$ cat src/rtl/fb_writer_pkg.sv
// Shared types and helpers for the image framebuffer writer: FSM states,
// slot origin arithmetic and gray-pixel to framebuffer-word mapping.
package fb_writer_pkg;

   typedef enum logic [1:0] {
      IDLE = 2'd0,
      FILL = 2'd1,
      DONE = 2'd2
   } state_t;

   function automatic logic [63:0] slot_base(
      input int unsigned slot,
      input int unsigned origin_row,
      input int unsigned origin_col,
      input int unsigned fb_w,
      input int unsigned slot_stride
   );
      logic [63:0] result;
      result = 64'(origin_row) * 64'(fb_w) + 64'(origin_col) + 64'(slot) * 64'(slot_stride);
      return result;
   endfunction

   // expand=1 copies the gray value into the R, G and B fields of the word.
   function automatic logic [63:0] expand_pix(
      input logic [63:0] pix,
      input int unsigned pix_w,
      input logic        expand
   );
      logic [63:0] result;
      result = pix;
      if (expand) begin
         result = pix | (pix << pix_w) | (pix << (2 * pix_w));
      end
      return result;
   endfunction

endpackage

$ cat src/rtl/fb_addr_gen.sv
// Block/line counters and framebuffer address stepping for one upscaled pixel
// block; also tracks the source pixel position within the frame.
module fb_addr_gen #(
   parameter int IMG_W  = 28,
   parameter int IMG_H  = 28,
   parameter int SCALE  = 10,
   parameter int FB_W   = 720,
   parameter int ADDR_W = 19
) (
   input  logic              uart_sampling_clk,
   input  logic              rst,
   input  logic              load,
   input  logic              step,
   input  logic              clear,
   input  logic [ADDR_W-1:0] base,
   output logic [ADDR_W-1:0] addr,
   output logic              block_last,
   output logic              frame_last
);

   localparam int CW  = (IMG_W > 1) ? $clog2(IMG_W) : 1;
   localparam int RW  = (IMG_H > 1) ? $clog2(IMG_H) : 1;
   localparam int SSW = (SCALE > 1) ? $clog2(SCALE) : 1;

   localparam logic [ADDR_W-1:0] LINE_STEP = ADDR_W'(FB_W - (SCALE - 1));
   localparam logic [ADDR_W-1:0] ROW_STEP  = ADDR_W'(SCALE * FB_W);
   localparam logic [ADDR_W-1:0] COL_STEP  = ADDR_W'(SCALE);

   logic [ADDR_W-1:0] addr_q, addr_d;
   logic [CW-1:0]     col_l_q, col_l_d;
   logic [RW-1:0]     row_l_q, row_l_d;
   logic [SSW-1:0]    col_s_q, col_s_d;
   logic [SSW-1:0]    row_s_q, row_s_d;
   logic              line_last;
   logic              last_col;
   logic              last_row;

   always_comb begin
      line_last  = (col_s_q == SSW'(SCALE - 1));
      block_last = line_last && (row_s_q == SSW'(SCALE - 1));
      last_col   = (col_l_q == CW'(IMG_W - 1));
      last_row   = (row_l_q == RW'(IMG_H - 1));
      frame_last = block_last && last_col && last_row;

      addr_d  = addr_q;
      col_l_d = col_l_q;
      row_l_d = row_l_q;
      col_s_d = col_s_q;
      row_s_d = row_s_q;

      if (clear) begin
         col_l_d = '0;
         row_l_d = '0;
         col_s_d = '0;
         row_s_d = '0;
      end else if (load) begin
         addr_d  = base + ADDR_W'(row_l_q) * ROW_STEP + ADDR_W'(col_l_q) * COL_STEP;
         col_s_d = '0;
         row_s_d = '0;
      end else if (step) begin
         if (block_last) begin
            // Block finished: move to the next source pixel, wrapping to 0,0 at frame end.
            col_s_d = '0;
            row_s_d = '0;
            if (last_col) begin
               col_l_d = '0;
               row_l_d = last_row ? '0 : row_l_q + RW'(1);
            end else begin
               col_l_d = col_l_q + CW'(1);
            end
         end else if (line_last) begin
            col_s_d = '0;
            row_s_d = row_s_q + SSW'(1);
            addr_d  = addr_q + LINE_STEP;
         end else begin
            col_s_d = col_s_q + SSW'(1);
            addr_d  = addr_q + ADDR_W'(1);
         end
      end
   end

   always_ff @(posedge uart_sampling_clk or posedge rst) begin
      if (rst) begin
         addr_q  <= '0;
         col_l_q <= '0;
         row_l_q <= '0;
         col_s_q <= '0;
         row_s_q <= '0;
      end else begin
         addr_q  <= addr_d;
         col_l_q <= col_l_d;
         row_l_q <= row_l_d;
         col_s_q <= col_s_d;
         row_s_q <= row_s_d;
      end
   end

   assign addr = addr_q;

endmodule

$ cat src/rtl/image_fb_writer.sv
// Writes a UART-received gray image into the video framebuffer, upscaling each
// pixel to a SCALE x SCALE block inside one of N_SLOTS display slots.
module image_fb_writer
   import fb_writer_pkg::*;
#(
   parameter int IMG_W       = 28,
   parameter int IMG_H       = 28,
   parameter int SCALE       = 10,
   parameter int FB_W        = 720,
   parameter int ORIGIN_ROW  = 100,
   parameter int ORIGIN_COL  = 40,
   parameter int N_SLOTS     = 2,
   parameter int SLOT_STRIDE = 360,
   parameter int PIX_W       = 8,
   parameter int DATA_W      = 32,
   parameter int ADDR_W      = 19,
   parameter int EXPAND      = 1,
   localparam int SLOT_W     = (N_SLOTS > 1) ? $clog2(N_SLOTS) : 1
) (
   input  logic              uart_sampling_clk,
   input  logic              rst,
   input  logic              pix_valid,
   input  logic [PIX_W-1:0]  pix_data,
   output logic              pix_ready,
   input  logic              frame_abort,
   input  logic              auto_advance,
   input  logic [SLOT_W-1:0] slot_sel,
   output logic              fb_we,
   output logic [ADDR_W-1:0] fb_addr,
   output logic [DATA_W-1:0] fb_data,
   output logic              frame_done,
   output logic [SLOT_W-1:0] cur_slot,
   output logic              busy
);

   localparam logic [63:0] MAX_ADDR =
      slot_base(N_SLOTS - 1, ORIGIN_ROW, ORIGIN_COL, FB_W, SLOT_STRIDE)
      + 64'((IMG_H * SCALE - 1) * FB_W) + 64'(IMG_W * SCALE - 1);

   if (MAX_ADDR >= (64'd1 << ADDR_W)) begin : g_addr_overflow
      $error("image_fb_writer: highest framebuffer address does not fit in ADDR_W bits");
   end
   if (SLOT_STRIDE * (N_SLOTS - 1) + IMG_W * SCALE + ORIGIN_COL > FB_W) begin : g_slot_overflow
      $error("image_fb_writer: rightmost slot runs past the framebuffer line");
   end
   if (EXPAND != 0 && DATA_W < 3 * PIX_W) begin : g_data_too_narrow
      $error("image_fb_writer: DATA_W too narrow for RGB replication");
   end

   state_t            state_q, state_d;
   logic              fb_we_q, fb_we_d;
   logic [DATA_W-1:0] fb_data_q, fb_data_d;
   logic              frame_done_q, frame_done_d;
   logic              busy_q, busy_d;
   logic [SLOT_W-1:0] cur_slot_q, cur_slot_d;

   logic              accept;
   logic              slot_sel_ok;
   logic [ADDR_W-1:0] base_addr;
   logic              block_last;
   logic              frame_last;

   // Abort gates ready so a coincident pixel is never taken.
   assign pix_ready   = (state_q == IDLE) && !frame_abort;
   assign accept      = pix_valid && pix_ready;
   assign slot_sel_ok = 32'(slot_sel) < N_SLOTS;
   assign base_addr   = ADDR_W'(slot_base(32'(cur_slot_d), ORIGIN_ROW, ORIGIN_COL, FB_W, SLOT_STRIDE));

   always_comb begin
      state_d      = state_q;
      fb_we_d      = 1'b0;
      fb_data_d    = fb_data_q;
      frame_done_d = 1'b0;
      busy_d       = busy_q;
      cur_slot_d   = cur_slot_q;

      if (frame_abort) begin
         state_d = IDLE;
         busy_d  = 1'b0;
      end else begin
         case (state_q)
            IDLE: begin
               if (accept) begin
                  state_d   = FILL;
                  fb_we_d   = 1'b1;
                  fb_data_d = DATA_W'(expand_pix(64'(pix_data), PIX_W, EXPAND != 0));
                  busy_d    = 1'b1;
                  // Slot is only chosen on the first pixel of a frame.
                  if (!busy_q && !auto_advance && slot_sel_ok) begin
                     cur_slot_d = slot_sel;
                  end
               end
            end
            FILL: begin
               if (!block_last) begin
                  fb_we_d = 1'b1;
               end else if (frame_last) begin
                  state_d      = DONE;
                  frame_done_d = 1'b1;
                  busy_d       = 1'b0;
                  if (auto_advance) begin
                     cur_slot_d = (cur_slot_q == SLOT_W'(N_SLOTS - 1)) ? '0 : cur_slot_q + SLOT_W'(1);
                  end
               end else begin
                  state_d = IDLE;
               end
            end
            DONE: begin
               state_d = IDLE;
            end
            default: begin
               state_d = IDLE;
            end
         endcase
      end
   end

   always_ff @(posedge uart_sampling_clk or posedge rst) begin
      if (rst) begin
         state_q      <= IDLE;
         fb_we_q      <= 1'b0;
         fb_data_q    <= '0;
         frame_done_q <= 1'b0;
         busy_q       <= 1'b0;
         cur_slot_q   <= '0;
      end else begin
         state_q      <= state_d;
         fb_we_q      <= fb_we_d;
         fb_data_q    <= fb_data_d;
         frame_done_q <= frame_done_d;
         busy_q       <= busy_d;
         cur_slot_q   <= cur_slot_d;
      end
   end

   fb_addr_gen #(
      .IMG_W  (IMG_W),
      .IMG_H  (IMG_H),
      .SCALE  (SCALE),
      .FB_W   (FB_W),
      .ADDR_W (ADDR_W)
   ) u_addr_gen (
      .uart_sampling_clk (uart_sampling_clk),
      .rst               (rst),
      .load              (accept),
      .step              ((state_q == FILL) && !frame_abort),
      .clear             (frame_abort),
      .base              (base_addr),
      .addr              (fb_addr),
      .block_last        (block_last),
      .frame_last        (frame_last)
   );

   assign fb_we      = fb_we_q;
   assign fb_data    = fb_data_q;
   assign frame_done = frame_done_q;
   assign busy       = busy_q;
   assign cur_slot   = cur_slot_q;

endmodule

$ cat config.mk
export PLATFORM = ihp-sg13g2
export DESIGN_NAME = image_fb_writer
export DESIGN_NICKNAME = d
export VERILOG_FILES = /design/src/rtl/fb_writer_pkg.sv /design/src/rtl/fb_addr_gen.sv /design/src/rtl/image_fb_writer.sv
export SDC_FILE = /design/constraint.sdc
export NUM_CORES = 1
export LEC_CHECK = 0
export BUFFER_PORTS_ARGS = -buffer_cell sg13g2_buf_2
export CAP_MARGIN = 5
export CELL_PAD_IN_SITES_DETAIL_PLACEMENT = 0
export CELL_PAD_IN_SITES_GLOBAL_PLACEMENT = 2
export CORE_ASPECT_RATIO = 0.9
export CORE_MARGIN = 20
export CORE_UTILIZATION = 35
export CTS_BUF_LIST = sg13g2_buf_8
export CTS_CLUSTER_SIZE = 7
export DETAILED_ROUTE_END_ITERATION = 6
export PLACE_DENSITY_LB_ADDON = 0.1
export SLEW_MARGIN = 20
export SYNTH_ARGS = -nofsm -noshare
export SYNTH_HDL_FRONTEND = slang
export SYNTH_SLANG_ARGS = --single-unit
$ cat constraint.sdc
create_clock -name uart_sampling_clk -period 2.5 [get_ports uart_sampling_clk]
set_input_delay 0.625 -clock uart_sampling_clk [delete_from_list [all_inputs] [get_ports uart_sampling_clk]]
set_output_delay 0.625 -clock uart_sampling_clk [all_outputs]
set_load 0.03 [all_outputs]
==> results of run 1 <==
## power breakdown
group	internal [W]	total [W]	switching (W)
clock	0.000271	0.000492	0.000219
sequential	0.00123	0.00130	0.0000696
combinational	0.000277	0.000761	0.000483
## how the worst max path moves through the flow
stage | start | endpoint | slack [ns] | cells after the start
2_1_floorplan | frame_abort | u_addr_gen.addr[13] | 0.09 | 12
3_3_place_gp | frame_abort | u_addr_gen.addr[8] | 0.20 | 11
3_5_place_dp | frame_abort | u_addr_gen.addr[13] | 0.12 | 11
4_1_cts | u_addr_gen.col_l_q[3] | u_addr_gen.addr[13] | 0.24 | 11
5_1_grt | u_addr_gen.col_s_q[0] | u_addr_gen.addr[13] | 0.07 | 12
6_report | u_addr_gen.col_l_q[1] | u_addr_gen.addr[13] | 0.23 | 11
## worst max-delay path, stage by stage, from the launching register on
cell      delay (ns)
dfrbpq_1        0.23
buf_1           0.19
nand2_1         0.16
a22oi_1         0.21
a21oi_2         0.12
or2_1           0.16
or4_1           0.25
a21o_1          0.18
or4_1           0.26
and3_2          0.13
a21o_1          0.11
a221oi_1        0.11
## cells in the final DEF, fill, tap and decap left out, drive strengths merged, types with 2 or more instances in the layout
master    n
xnor2    35
nor2     59
nand2    45
tielo     8
a21o     17
or2      11
or4       7
a22oi     8
nor3     22
dfrbpq   51
and3      8
o21ai    50
nor2b     9
mux2     13
and2     14
nand2b    7
xor2      4
a21oi    47
or3       4
inv      34
nand3    14
nand4    11
and4      2
a221oi   13
buf     126
nor4      6
## cells by family (layout without fill, tap and decap cells)
group                  after synthesis  in the layout  synth area share, %
other                                1              8              0.09785
flip-flops                          51             51                33.69
multiplexers                        13             13                3.180
buffers and inverters               93            160                10.32
AND/OR/NAND/NOR                    220            220                26.42
AO/OA/AOI/OAI                      135            135                18.66
XOR/XNOR                            39             39                7.632
## sequential cells by signal, summed over array words and instances, names as in the netlist
signal	cells
state_q	2
u_addr_gen.col_l_q	5
fb_we	1
busy	1
u_addr_gen.row_l_q	5
fb_data	8
frame_done	1
cur_slot	1
u_addr_gen.row_s_q	4
u_addr_gen.addr	19
u_addr_gen.col_s_q	4
## stage by stage
stage | std cells | instance area (sq um) | utilization (%)
after global placement | 612 | 7829 | 38.65
after detailed placement | 612 | 7829 | 38.65
after CTS | 626 | 8069 | 39.83
final | 626 | 8069 | 39.83
after global routing | 626 | 8069 | 39.83
after floorplan | 559 | 7468 | -
## layout make-up
type / count / area (sq um) / share of cell area [%]
multi-input combinational: 407 / 4146 / 51.38
clock inverter: 5 / 27.22 / 0.3373
tie: 8 / 58.06 / 0.7196
clock buffer: 9 / 212.3 / 2.631
sequential: 51 / 2498 / 30.96
timing repair buffer: 117 / 963.4 / 11.94
inverter: 29 / 163.3 / 2.024
## per-layer routing
layer	vias up	track usage [%]	wire [um]
Metal1	2046	-	-
Metal5	-	0	0
Metal3	45	12.08	8639
Metal4	0	0.3129	350
Metal2	1831	15.25	8412
==> run summary, run 1 <==
After synthesis, the cell types taking the most area are dfrbpq_1 34%, xnor2_1 6.8%, o21ai_1 6.1%. The run gives 0.1197 ns as the worst slack at placement. STA classifies the critical path startpoint as a flop. After synthesis, the most frequently instantiated cells are 59 x nor2_1, 51 x dfrbpq_1, 50 x o21ai_1.

The number of setup buffers added after CTS is 0. STA classifies the critical path endpoint as a flop. The smallest setup slack after layout is 0.2285 ns. The run gives 13.96 mm as the post-detailed-placement half-perimeter wirelength. The class of the most critical setup path was reg2reg.

The peak supply drop was 4.711 mV; the die outline width was 193.5 um. The worst hold path depth works out to 2. The area overhead of the layout relative to synthesis was 8.782%. The number of maximum-capacitance constraint violations was 0. The flop and latch count out of synthesis was 51. The floorplan die height is 178.1 um, and the last weighted congestion value of the routability-driven placer is 0.4690. For this run, design rule violations remaining after detail routing come to 0. The logs give 34450 sq um for the die area and 0.23 ns for the worst reg-to-reg setup slack.

The logs give 1 for the yosys synthesis warning count and 0 for the count of endpoints failing hold in the final timing report. The register clock-pin slew on the reported worst setup and hold paths is 0.03 ns. The run gives 637 as the net count of the finished layout. The post-cts gate resize count was 0; the number of well taps was 0. The run gives 3922 as the total vias in the final route.

The run gives 9 as the largest net degree at the start of global routing. Leakage power of the design: 787.2 nW. The tools report the number of buffers created by CTS as 9. The required time at the endpoint of the critical path was 2.53 ns; the number of H-tree branching levels was 3. The share of final-layout standard cells stronger than drive strength 1 works out to 13.10%. In this run the count of I/O pins placed on the die edge is 70. In this run the tightest slew margin relative to its limit is 87.21%. The top flip-flop cell by instance count after synthesis was dfrbpq_1.

The final hold slack is 0.3125 ns. The tools report the global route total overflow as 0. In this run the critical register-to-register path is captured at u_addr_gen.addr[13]. Number of slew-limit violations in the final report: 0. After layout, the worst path uses 90.86% of the clock period. TritonCTS built the clock tree. In this run, distinct cell masters in the synthesized netlist total 36.

Cell with the most instances after synthesis: nor2_1. The path class of the tightest hold or removal check is reg2reg. At the later pin of the worst-skew pair, clock insertion delay measures 0.18 ns. The area share of the leading cell type in the synthesized netlist came out at 33.69%. Of all nets on the critical path, the largest fanout is 8. The cell at the root of the clock tree is buf_8.

The accumulated negative setup slack was 0 ns; the measured slew at the worst slew-check pin was 0.3208 ns. For the worst flop-to-flop path, the logic depth is 11. For this configuration, the core starts out at a cell density of 36.61%.

The worst path in the final design needs a cycle of 2.272 ns, including I/O delays and setup. The path with the worst hold slack has its endpoint at u_addr_gen.addr[17]. The repair_antennas step left the layout with diodes totalling 0. The cell count after synthesis came out at 552. Counting the fill cells in the layout gives 1327. For this design, the sink count on the clock tree is 51. For the via count of the first global-routing pass, the log shows 4074. Summing internal, switching and leakage power gives 0.002556 W.

For the total wirelength of the detailed-routed design, the log shows 17.40 mm. Based on the critical path, the design can be clocked at up to 440.2 MHz. Setup repair after global routing left no endpoint under its margin. Setup violations remaining at the end of the flow were counted as 0. The number of antenna violations at the first check in global routing was 0; the cell row count was 35. The detail route stage leaves a number of antenna-violating nets equal to 0.

In this run the critical register-to-register path is launched from u_addr_gen.col_l_q[1]. For the worst setup path, the data arrival time is 2.31 ns. The per-cell routed wire length was 27.80 um; the mean instance size in the synthesized netlist was 13.44 sq um. The tools report the number of search-and-repair iterations in the first detailed-routing pass as 4.

The flow ran to the end, and the final reports show no timing, DRC or antenna violations. After synthesis the cells add up to 7417 sq um. Mean number of vias per cell: 6.265. The placeable core region is 20260 sq um. Across the routed clock network, the largest skew measured is 0.006222 ns. The run gives 33.69% as the share of the yosys chip area belonging to registers. The power density relative to cell area was 316.8 nW/um^2. dfrbpq_1 takes more of the synthesized area than any other cell. Global routing used 6.828% of the available tracks across all layers. In this run, post-CTS hold repair placed 0 buffers. For this block, the initial DRC count from the detailed router was 174.

The tools report the worst min-delay path startpoint as u_addr_gen.addr[17]. The tools report the deepest clock path buffer count as 2. The count of input and output buffers came out at 61. The tools report the number of max-fanout violations in the final report as 0. The first global-routing pass estimated 27.14 mm of wire.
Power figures use the tool's default switching activity.
==> inputs of run 2 (changes only) <==
--- a/config.mk
+++ b/config.mk
@@ -5,6 +5,7 @@
 export SDC_FILE = /design/constraint.sdc
 export NUM_CORES = 1
 export LEC_CHECK = 0
+export ABC_AREA = 1
 export BUFFER_PORTS_ARGS = -buffer_cell sg13g2_buf_2
 export CAP_MARGIN = 5
 export CELL_PAD_IN_SITES_DETAIL_PLACEMENT = 0
@@ -19,4 +20,5 @@
 export SLEW_MARGIN = 20
 export SYNTH_ARGS = -nofsm -noshare
 export SYNTH_HDL_FRONTEND = slang
+export SYNTH_HIERARCHICAL = 1
 export SYNTH_SLANG_ARGS = --single-unit
==> constraint.sdc (replaced) <==
create_clock -name uart_sampling_clk -period 2.9 [get_ports uart_sampling_clk]
set_input_delay 0.725 -clock uart_sampling_clk [delete_from_list [all_inputs] [get_ports uart_sampling_clk]]
set_output_delay 0.725 -clock uart_sampling_clk [all_outputs]
set_load 0.03 [all_outputs]
==> run 2 against run 1 <==
The run now ends with negative setup slack unresolved. Via count is 1.8% higher. Sequential cell count stayed put. Final area is 8.7% higher. Routed wire length is 11% lower. Worst hold slack worse by 0.0098 ns. Combinational power is 77% higher. Critical path type is now in2reg. Largest power group is now combinational logic.
==> run summary, run 2 <==
The cell row count is 35, and the largest stage delay on the critical path is 0.20 ns. The smallest setup slack after layout came out at -0.03059 ns. The remaining antenna violation count after routing is 0, and the first-pass GRT wire length is 24.16 mm. The worst hold path belongs to the class reg2reg. The area overhead of the layout relative to synthesis was 18.85%; the remaining design rule violation count was 0. The core occupancy in the finished layout was 43.45%. In the synthesized netlist the dominant register cell turns out to be dfrbpq_1. Routability-driven placement finished with a final weighted congestion of 0.5093. The class of the most critical setup path is in2reg. OpenSTA, run right after detailed placement, puts the worst setup slack at -0.1760 ns. Synthesis inferred 51 register bits.

Clock latency on the worst-skew pair, taken at its later pin, is 0.18 ns. The mean instance size in the synthesized netlist was 12.45 sq um; the via count of the first global-routing pass was 4059. The number of flip-flops under the largest register name is 19. Counting along the longest clock path gives a buffer depth of 2.

In this run the power density over the cells is 350.2 nW/um^2. Across the placement rows, the number of tap cells is 0. The category of the worst setup path launch point was an input pin.

The register clock-pin slew on the reported worst setup and hold paths works out to 0.03 ns. The cell that appears most often on the critical path is nand2_2. The placeable core region was 20190 sq um; the number of max-fanout violations in the final report was 0. By area the synthesized netlist is led by dfrbpq_1 34%, nand2_1 7.4%, inv_1 6.2%. The total vias in the final route was 3994.

Kind of end point of the critical path: a flop. For this block, the routed nets add up to 15.41 mm of wire. The post-detailed-placement half-perimeter wirelength is 12.46 mm, and the effective utilization at floorplan is 36.56%. The number of antenna violations at the first check in global routing came out at 0. The die is 177.8 um tall. Counting distinct cell types in the post-synthesis netlist gives 37. Period utilization: 101.1%.

The measured slew at the worst slew-check pin was 0.2661 ns; the worst-path maximum fanout was 4. The cell count after synthesis came out at 593. The synthesized netlist occupies a cell area of 7383 sq um.

STA puts the critical path data arrival time at 2.98 ns. TritonCTS built the clock tree. The final count of negative-setup-slack endpoints came out at 2.

The TritonCTS sink count was 51; the number of buffers created by CTS was 9. The I/O pin count was 70. The count of endpoints failing hold in the final timing report is 0. The number of antenna diodes in the final layout is 0. For this design, the CTS-stage hold fixing added 0 buffers. Global routing consumed, over all layers together, 6.094% of the routing resources. The final reports fail on negative setup slack. The worst pin sits at a relative slew slack of 89.39%. The die is 193.1 um wide. Among all stages on the critical path, the largest delay is contributed by nand3_1. By count the netlist is led by 84 x inv_1, 75 x nand2_1, 60 x nor2_1. Between clock sinks in the finished design, the worst skew comes to 0.004455 ns.

The finished cells cover 8774 sq um. Cells with a size suffix above 1 make up 16.45% of the layout. The number of slew-limit violations in the final report was 0; the highest attainable clock frequency was 341.2 MHz.

Of all cell types, the one taking the most synthesized area is dfrbpq_1. The run gives 6.094 mV as the peak supply drop. Summed over all layers, the global routing overflow is 0. Input and output buffers added on the ports amount to 61. Summed over its instances, the top area cell type makes up 33.84% of the synthesized netlist area.

The per-cell routed wire length is 20.43 um, and the number of DRC violations after detailed-routing iteration 0 is 122. Leaving out fill and tap cells, the most frequent cells in the layout are 96 x buf_1, 87 x inv_1, 65 x nand2_1. The flow ran to the end, but the final reports show violations. The die area is 34330 sq um, and the post-route minimum period is 2.931 ns.

Before antenna repair, the detailed router went through 4 iterations. By instance count, the leading cell after synthesis is inv_1. After detailed routing, the number of vias per cell comes to 5.297. STA puts the critical path data required time at 2.95 ns. Summing all placed instances gives a cell area of 8232 sq um. During synthesis, Yosys emitted a total of 4 warnings. Leakage power of the design: 743.8 nW.

Max-cap violations in this run came to 0. The final layout contains 765 nets. Share of the yosys chip area belonging to registers: 33.84%.

The tools report the number of H-tree branching levels as 3. Setup repair after global routing could not meet its margin everywhere. The tools report the cell at the root of the clock tree as buf_8. Entering global routing, the biggest net connects 9 pins. The tools report the total power of the final layout as 0.003073 W. The most common library cell in the layout ignoring fill and taps was buf_1.
-- run 2: final cells by class --
cell class / instances / area (sq um)
Clock buffer: 9 / 212.3
Timing Repair Buffer: 161 / 1297
Multi-Input combinational cell: 411 / 4032
Clock inverter: 5 / 27.22
Sequential cell: 51 / 2502
Tie cell: 31 / 225.0
Fill cell: 1305 / 11420
Inverter: 86 / 479.0
-- run 2: final timing paths --
check / slack, ns / end / from / cells after the start
worst max-delay path: -0.03 / u_addr_gen/addr[17] / frame_abort / 27
worst max register to register: 0.01 / u_addr_gen/addr[17] / u_addr_gen/col_s_q[2] / 32
worst min-delay path: 0.30 / busy / busy / 2
min in group asynchronous: 0.89 / u_addr_gen/col_l_q[0] / rst / 2
max in group asynchronous: 1.44 / u_addr_gen/addr[16] / rst / 4
worst min register to register: 0.30 / busy / busy / 2
-- run 2: per-stage QoR --
stage,TNS [ns],instances,hold WS (ns)
floorplan,-0.02754,622,0.2624
global placement,-0.1098,711,0.2816
detailed placement,-0.5055,711,0.2801
CTS,0,734,0.2900
global route,-1.846,754,0.3252
finish,-0.03134,754,0.3028
-- run 2: timing repair --
action	CTS	global route
setup endpoints to repair	3	8
resized for setup	4	16
pin swaps	4	20
setup buffers	9	22
-- run 2: critical path: cells and delay by family --
| kind | cells | cell delay [ns] |
|---|---|---|
| XOR/XNOR | 2 | 0.32 |
| AND/OR/NAND/NOR | 21 | 1.53 |
| buffers and inverters | 1 | 0.06 |
| AO/OA/AOI/OAI | 3 | 0.35 |
-- run 2: layer usage --
metal   wire, um  track usage (%)
Metal5         6                0
Metal4       183                0
Metal3      7692            11.45
Metal2      7524            13.04
-- run 2: kinds of logic (layout without fill, tap and decap cells) --
group	after synthesis	in the layout	share of synthesized area (%)
AOI/OAI and AO/OA	112	112	14.44
xor gates and xnor gates	47	47	9.241
other	2	31	0.1966
muxes	9	9	2.261
buffers and inverters	129	261	12.53
and+or+nand+nor	243	243	27.48
DFF	51	51	33.84
-- run 2: report_power, final --
| group | switching, W | internal [W] | total [W] |
|---|---|---|---|
| clock | 0.000185 | 0.000234 | 0.000420 |
| sequential | 0.0000956 | 0.00121 | 0.00131 |
| combinational | 0.000819 | 0.000528 | 0.00135 |
==> inputs of run 3 (changes only) <==
--- a/config.mk
+++ b/config.mk
@@ -17,6 +17,8 @@
 export CTS_CLUSTER_SIZE = 7
 export DETAILED_ROUTE_END_ITERATION = 6
 export PLACE_DENSITY_LB_ADDON = 0.1
+export RECOVER_POWER = 100
+export SKIP_CTS_REPAIR_TIMING = 1
 export SLEW_MARGIN = 20
 export SYNTH_ARGS = -nofsm -noshare
 export SYNTH_HDL_FRONTEND = slang
==> constraint.sdc (replaced) <==
create_clock -name uart_sampling_clk -period 3.4 [get_ports uart_sampling_clk]
set_input_delay 0.85 -clock uart_sampling_clk [delete_from_list [all_inputs] [get_ports uart_sampling_clk]]
set_output_delay 0.85 -clock uart_sampling_clk [all_outputs]
set_load 0.03 [all_outputs]
==> run 3 against run 2 <==
Sequential cell count unchanged. Via count down 6.4%. Clock power shrank 14%. Clock-buffer cell count unchanged. The run now ends clean. Sequential power is 15% lower. Worst hold slack got worse by 0.013 ns. Setup slack improved by 0.29 ns. Register-to-register slack improved by 0.29 ns. Global-route usage down 0.14 points. Utilization decreased by 3.0 points. Critical path type unchanged. Highest routed layer is now Metal4. First-iteration DRC count rose by 31%.
==> run summary, run 3 (synthesis gave the netlist of run 2 again) <==
The flow ran to the end, and the final reports show no timing, DRC or antenna violations. The number of maximum-capacitance constraint violations was 0. For this run, design rule violations remaining after detail routing come to 0. STA classifies the critical path startpoint as an input pin. The internal power of the cells totals 0.001592 W. The worst register-to-register path has a setup slack of 0.30 ns. Summed over all nets, wire length on Metal3 after detailed routing comes to 7.607 mm.

In this run the critical register-to-register path is captured at u_addr_gen/addr[17]. Once the floorplan was initialized, standard cells occupied 36.56% of the core. Number of max-fanout violations in the final report: 0.

Combinational cells account for 40.8% of the total power. The area overhead of the layout relative to synthesis came out at 10.69%. Once layout is complete, the cells apart from fillers number 692. The run gives 70 as the I/O pin count. The slowest stage of the critical path is the o21ai_1 cell. At the end of the flow, the number of nets in the layout was 703. The core occupancy in the finished layout is 40.47%.

Worst min-delay path startpoint: u_addr_gen/row_s_q[3]. Clock-pin slew was measured on the worst setup and hold paths at 0.03 ns. The core region is 20190 sq um.

After filler insertion, the fill cell instance count of the layout stands at 1376. The tools report the worst slack at placement as 0.02660 ns. In the global route stage, overall resource usage came out at 5.954%. The cell count after placement was 670; the post-detailed-placement half-perimeter wirelength was 12.42 mm. For this block, wires on Metal2 add up to 7.307 mm. Net switching is 36.44% of the power.

The remaining antenna violation count after routing is 0. The most repeated library cell on the critical path is nand2_2. Row generation in the floorplan step produced 35 rows.

The worst hold path depth came out at 1. The kind of end point of the critical path is a flop. For the total area of multi-input combinational cells, the log shows 3977 sq um. The count of endpoints failing hold in the final timing report is 0, and the number of flip-flops under the largest register name is 19. The arrival time at the worst endpoint was 3.20 ns. The startpoint identified for the worst register-to-register timing path is u_addr_gen/col_l_q[1].

The floorplan die height is 177.8 um, and the measured slew at the worst slew-check pin is 0.2943 ns. The number of antenna violations at the first check in global routing came out at 0. Grouping stages by cell kind, the critical path spends the most delay in simple AND/OR/NAND/NOR gates. For the global route total overflow, the log shows 0.

Counting along the longest clock path gives a buffer depth of 2. Setup violations remaining at the end of the flow were counted as 0. The total wirelength of the detailed-routed design is 15.02 mm, and the number of search-and-repair iterations in the first detailed-routing pass is 4. First-pass GRT wire length: 23.35 mm.

The capture endpoint of the worst hold path was u_addr_gen/row_s_q[3]. The share of total power dissipated in the clock network is 14.4%. Entering global routing, the biggest net connects 9 pins. The post-route minimum period is 3.144 ns, and the final hold slack is 0.2894 ns. In this run, CTS created clock tree buffers numbering 9.

In this run the tool buffered the top-level ports with 61 buffer cells. Number of H-tree branching levels: 3. The power density relative to cell area was 306.7 nW/um^2. The run gives 765.8 nW as the leakage power of the design. The clock arrives with 0.004105 ns of skew. The root buffer cell chosen for the clock tree is buf_8. The repair_antennas step left the layout with diodes totalling 0. For the later-pin clock latency in the skew report, the log shows 0.18 ns. The die covers 34330 sq um.

The run gives 0.0009133 W as the switching power. The Metal4 wire length was 100 um; the worst-path maximum fanout was 5. The tools report the number of DRC violations after detailed-routing iteration 0 as 160. In the finished design, the share of the clock period the worst path needs comes to 92.46%. The mean number of vias per cell came out at 5.403.

Leaving out fill and tap cells, the most frequent cell in the layout is inv_1. The congestion estimate from routability-driven global placement came to 0.5090. The logs give 4.803 mV for the peak supply drop and 3846 for the via count of the first global-routing pass. The flow inserted 0 tap cells. Die outline width: 193.1 um. The share of final-layout standard cells stronger than drive strength 1 was 8.960%; the sequential fraction of design power was 44.9%. The required time at the endpoint of the critical path came out at 3.46 ns.

Per-cell routed wire length: 21.70 um. The clock net in this run drives a total of 51 sinks. The library cells used most frequently in the layout, excluding fill and tap cells, are 88 x inv_1, 83 x buf_1, 71 x nand2_1. After layout, the design draws a total of 0.002506 W.

TritonCTS built the clock tree. The path class of the tightest hold or removal check is reg2reg. The class of the most critical setup path is in2reg. The routed layout has 3739 vias. In this design, the stage delay of the slowest critical-path cell is 0.17 ns. The number of slew-limit violations in the final report came out at 0. The number of buffers and inverters on the critical path is 2. The path depth of the worst reg2reg path was 31. Once routing completed, OpenROAD measured the worst setup slack at 0.2565 ns. Worst slew margin relative to its limit: 88.26%. Routed signal wires occupy layers up through Metal4. The sequential cell area in the final layout came out at 2500 sq um.

For the highest attainable clock frequency, the log shows 318.1 MHz.
==> run 3: power groups by stage <==
stage	Clock, W	Combinational (W)	Sequential [W]
3_3_place_gp	0	0.00105	0.00114
5_1_grt	0.000399	0.00114	0.00114
6_report	0.000360	0.00102	0.00112
3_5_place_dp	0	0.00105	0.00114
4_1_cts	0.000376	0.00106	0.00113
2_1_floorplan	0	0.000692	0.00123
==> run 3: how the worst max path moves through the flow <==
stage / cells past startpoint / slack (ns) / endpoint / start
floorplan: 27 / 0.24 / u_addr_gen/addr[17] / frame_abort
global placement: 28 / 0.17 / u_addr_gen/addr[17] / frame_abort
detailed placement: 30 / 0.03 / u_addr_gen/addr[17] / frame_abort
CTS: 30 / 0.17 / u_addr_gen/addr[17] / u_addr_gen/col_s_q[0]
global route: 31 / -0.02 / u_addr_gen/addr[17] / u_addr_gen/row_s_q[1]
finish: 29 / 0.26 / u_addr_gen/addr[17] / frame_abort
==> run 3: through the flow <==
stage	cell area [sq um]	TNS (ns)
after floorplan	7593	0
after global placement	7914	0
after detailed placement	7914	0
after CTS	8154	0
after global routing	8172	-0.02057
final	8172	0
==> run 3: per-layer routing <==
metal,vias up,track usage [%]
Metal5,-,0
Metal4,0,0
Metal3,22,11.10
Metal2,1642,12.85
Metal1,2075,-
==> run 3: final cells by class <==
cell class,instances,area share (%)
multi-input combinational,411,48.67
sequential,51,30.59
timing repair buffer,99,9.214
inverter,86,5.839
tie,31,2.753
clock buffer,9,2.598
clock inverter,5,0.3330
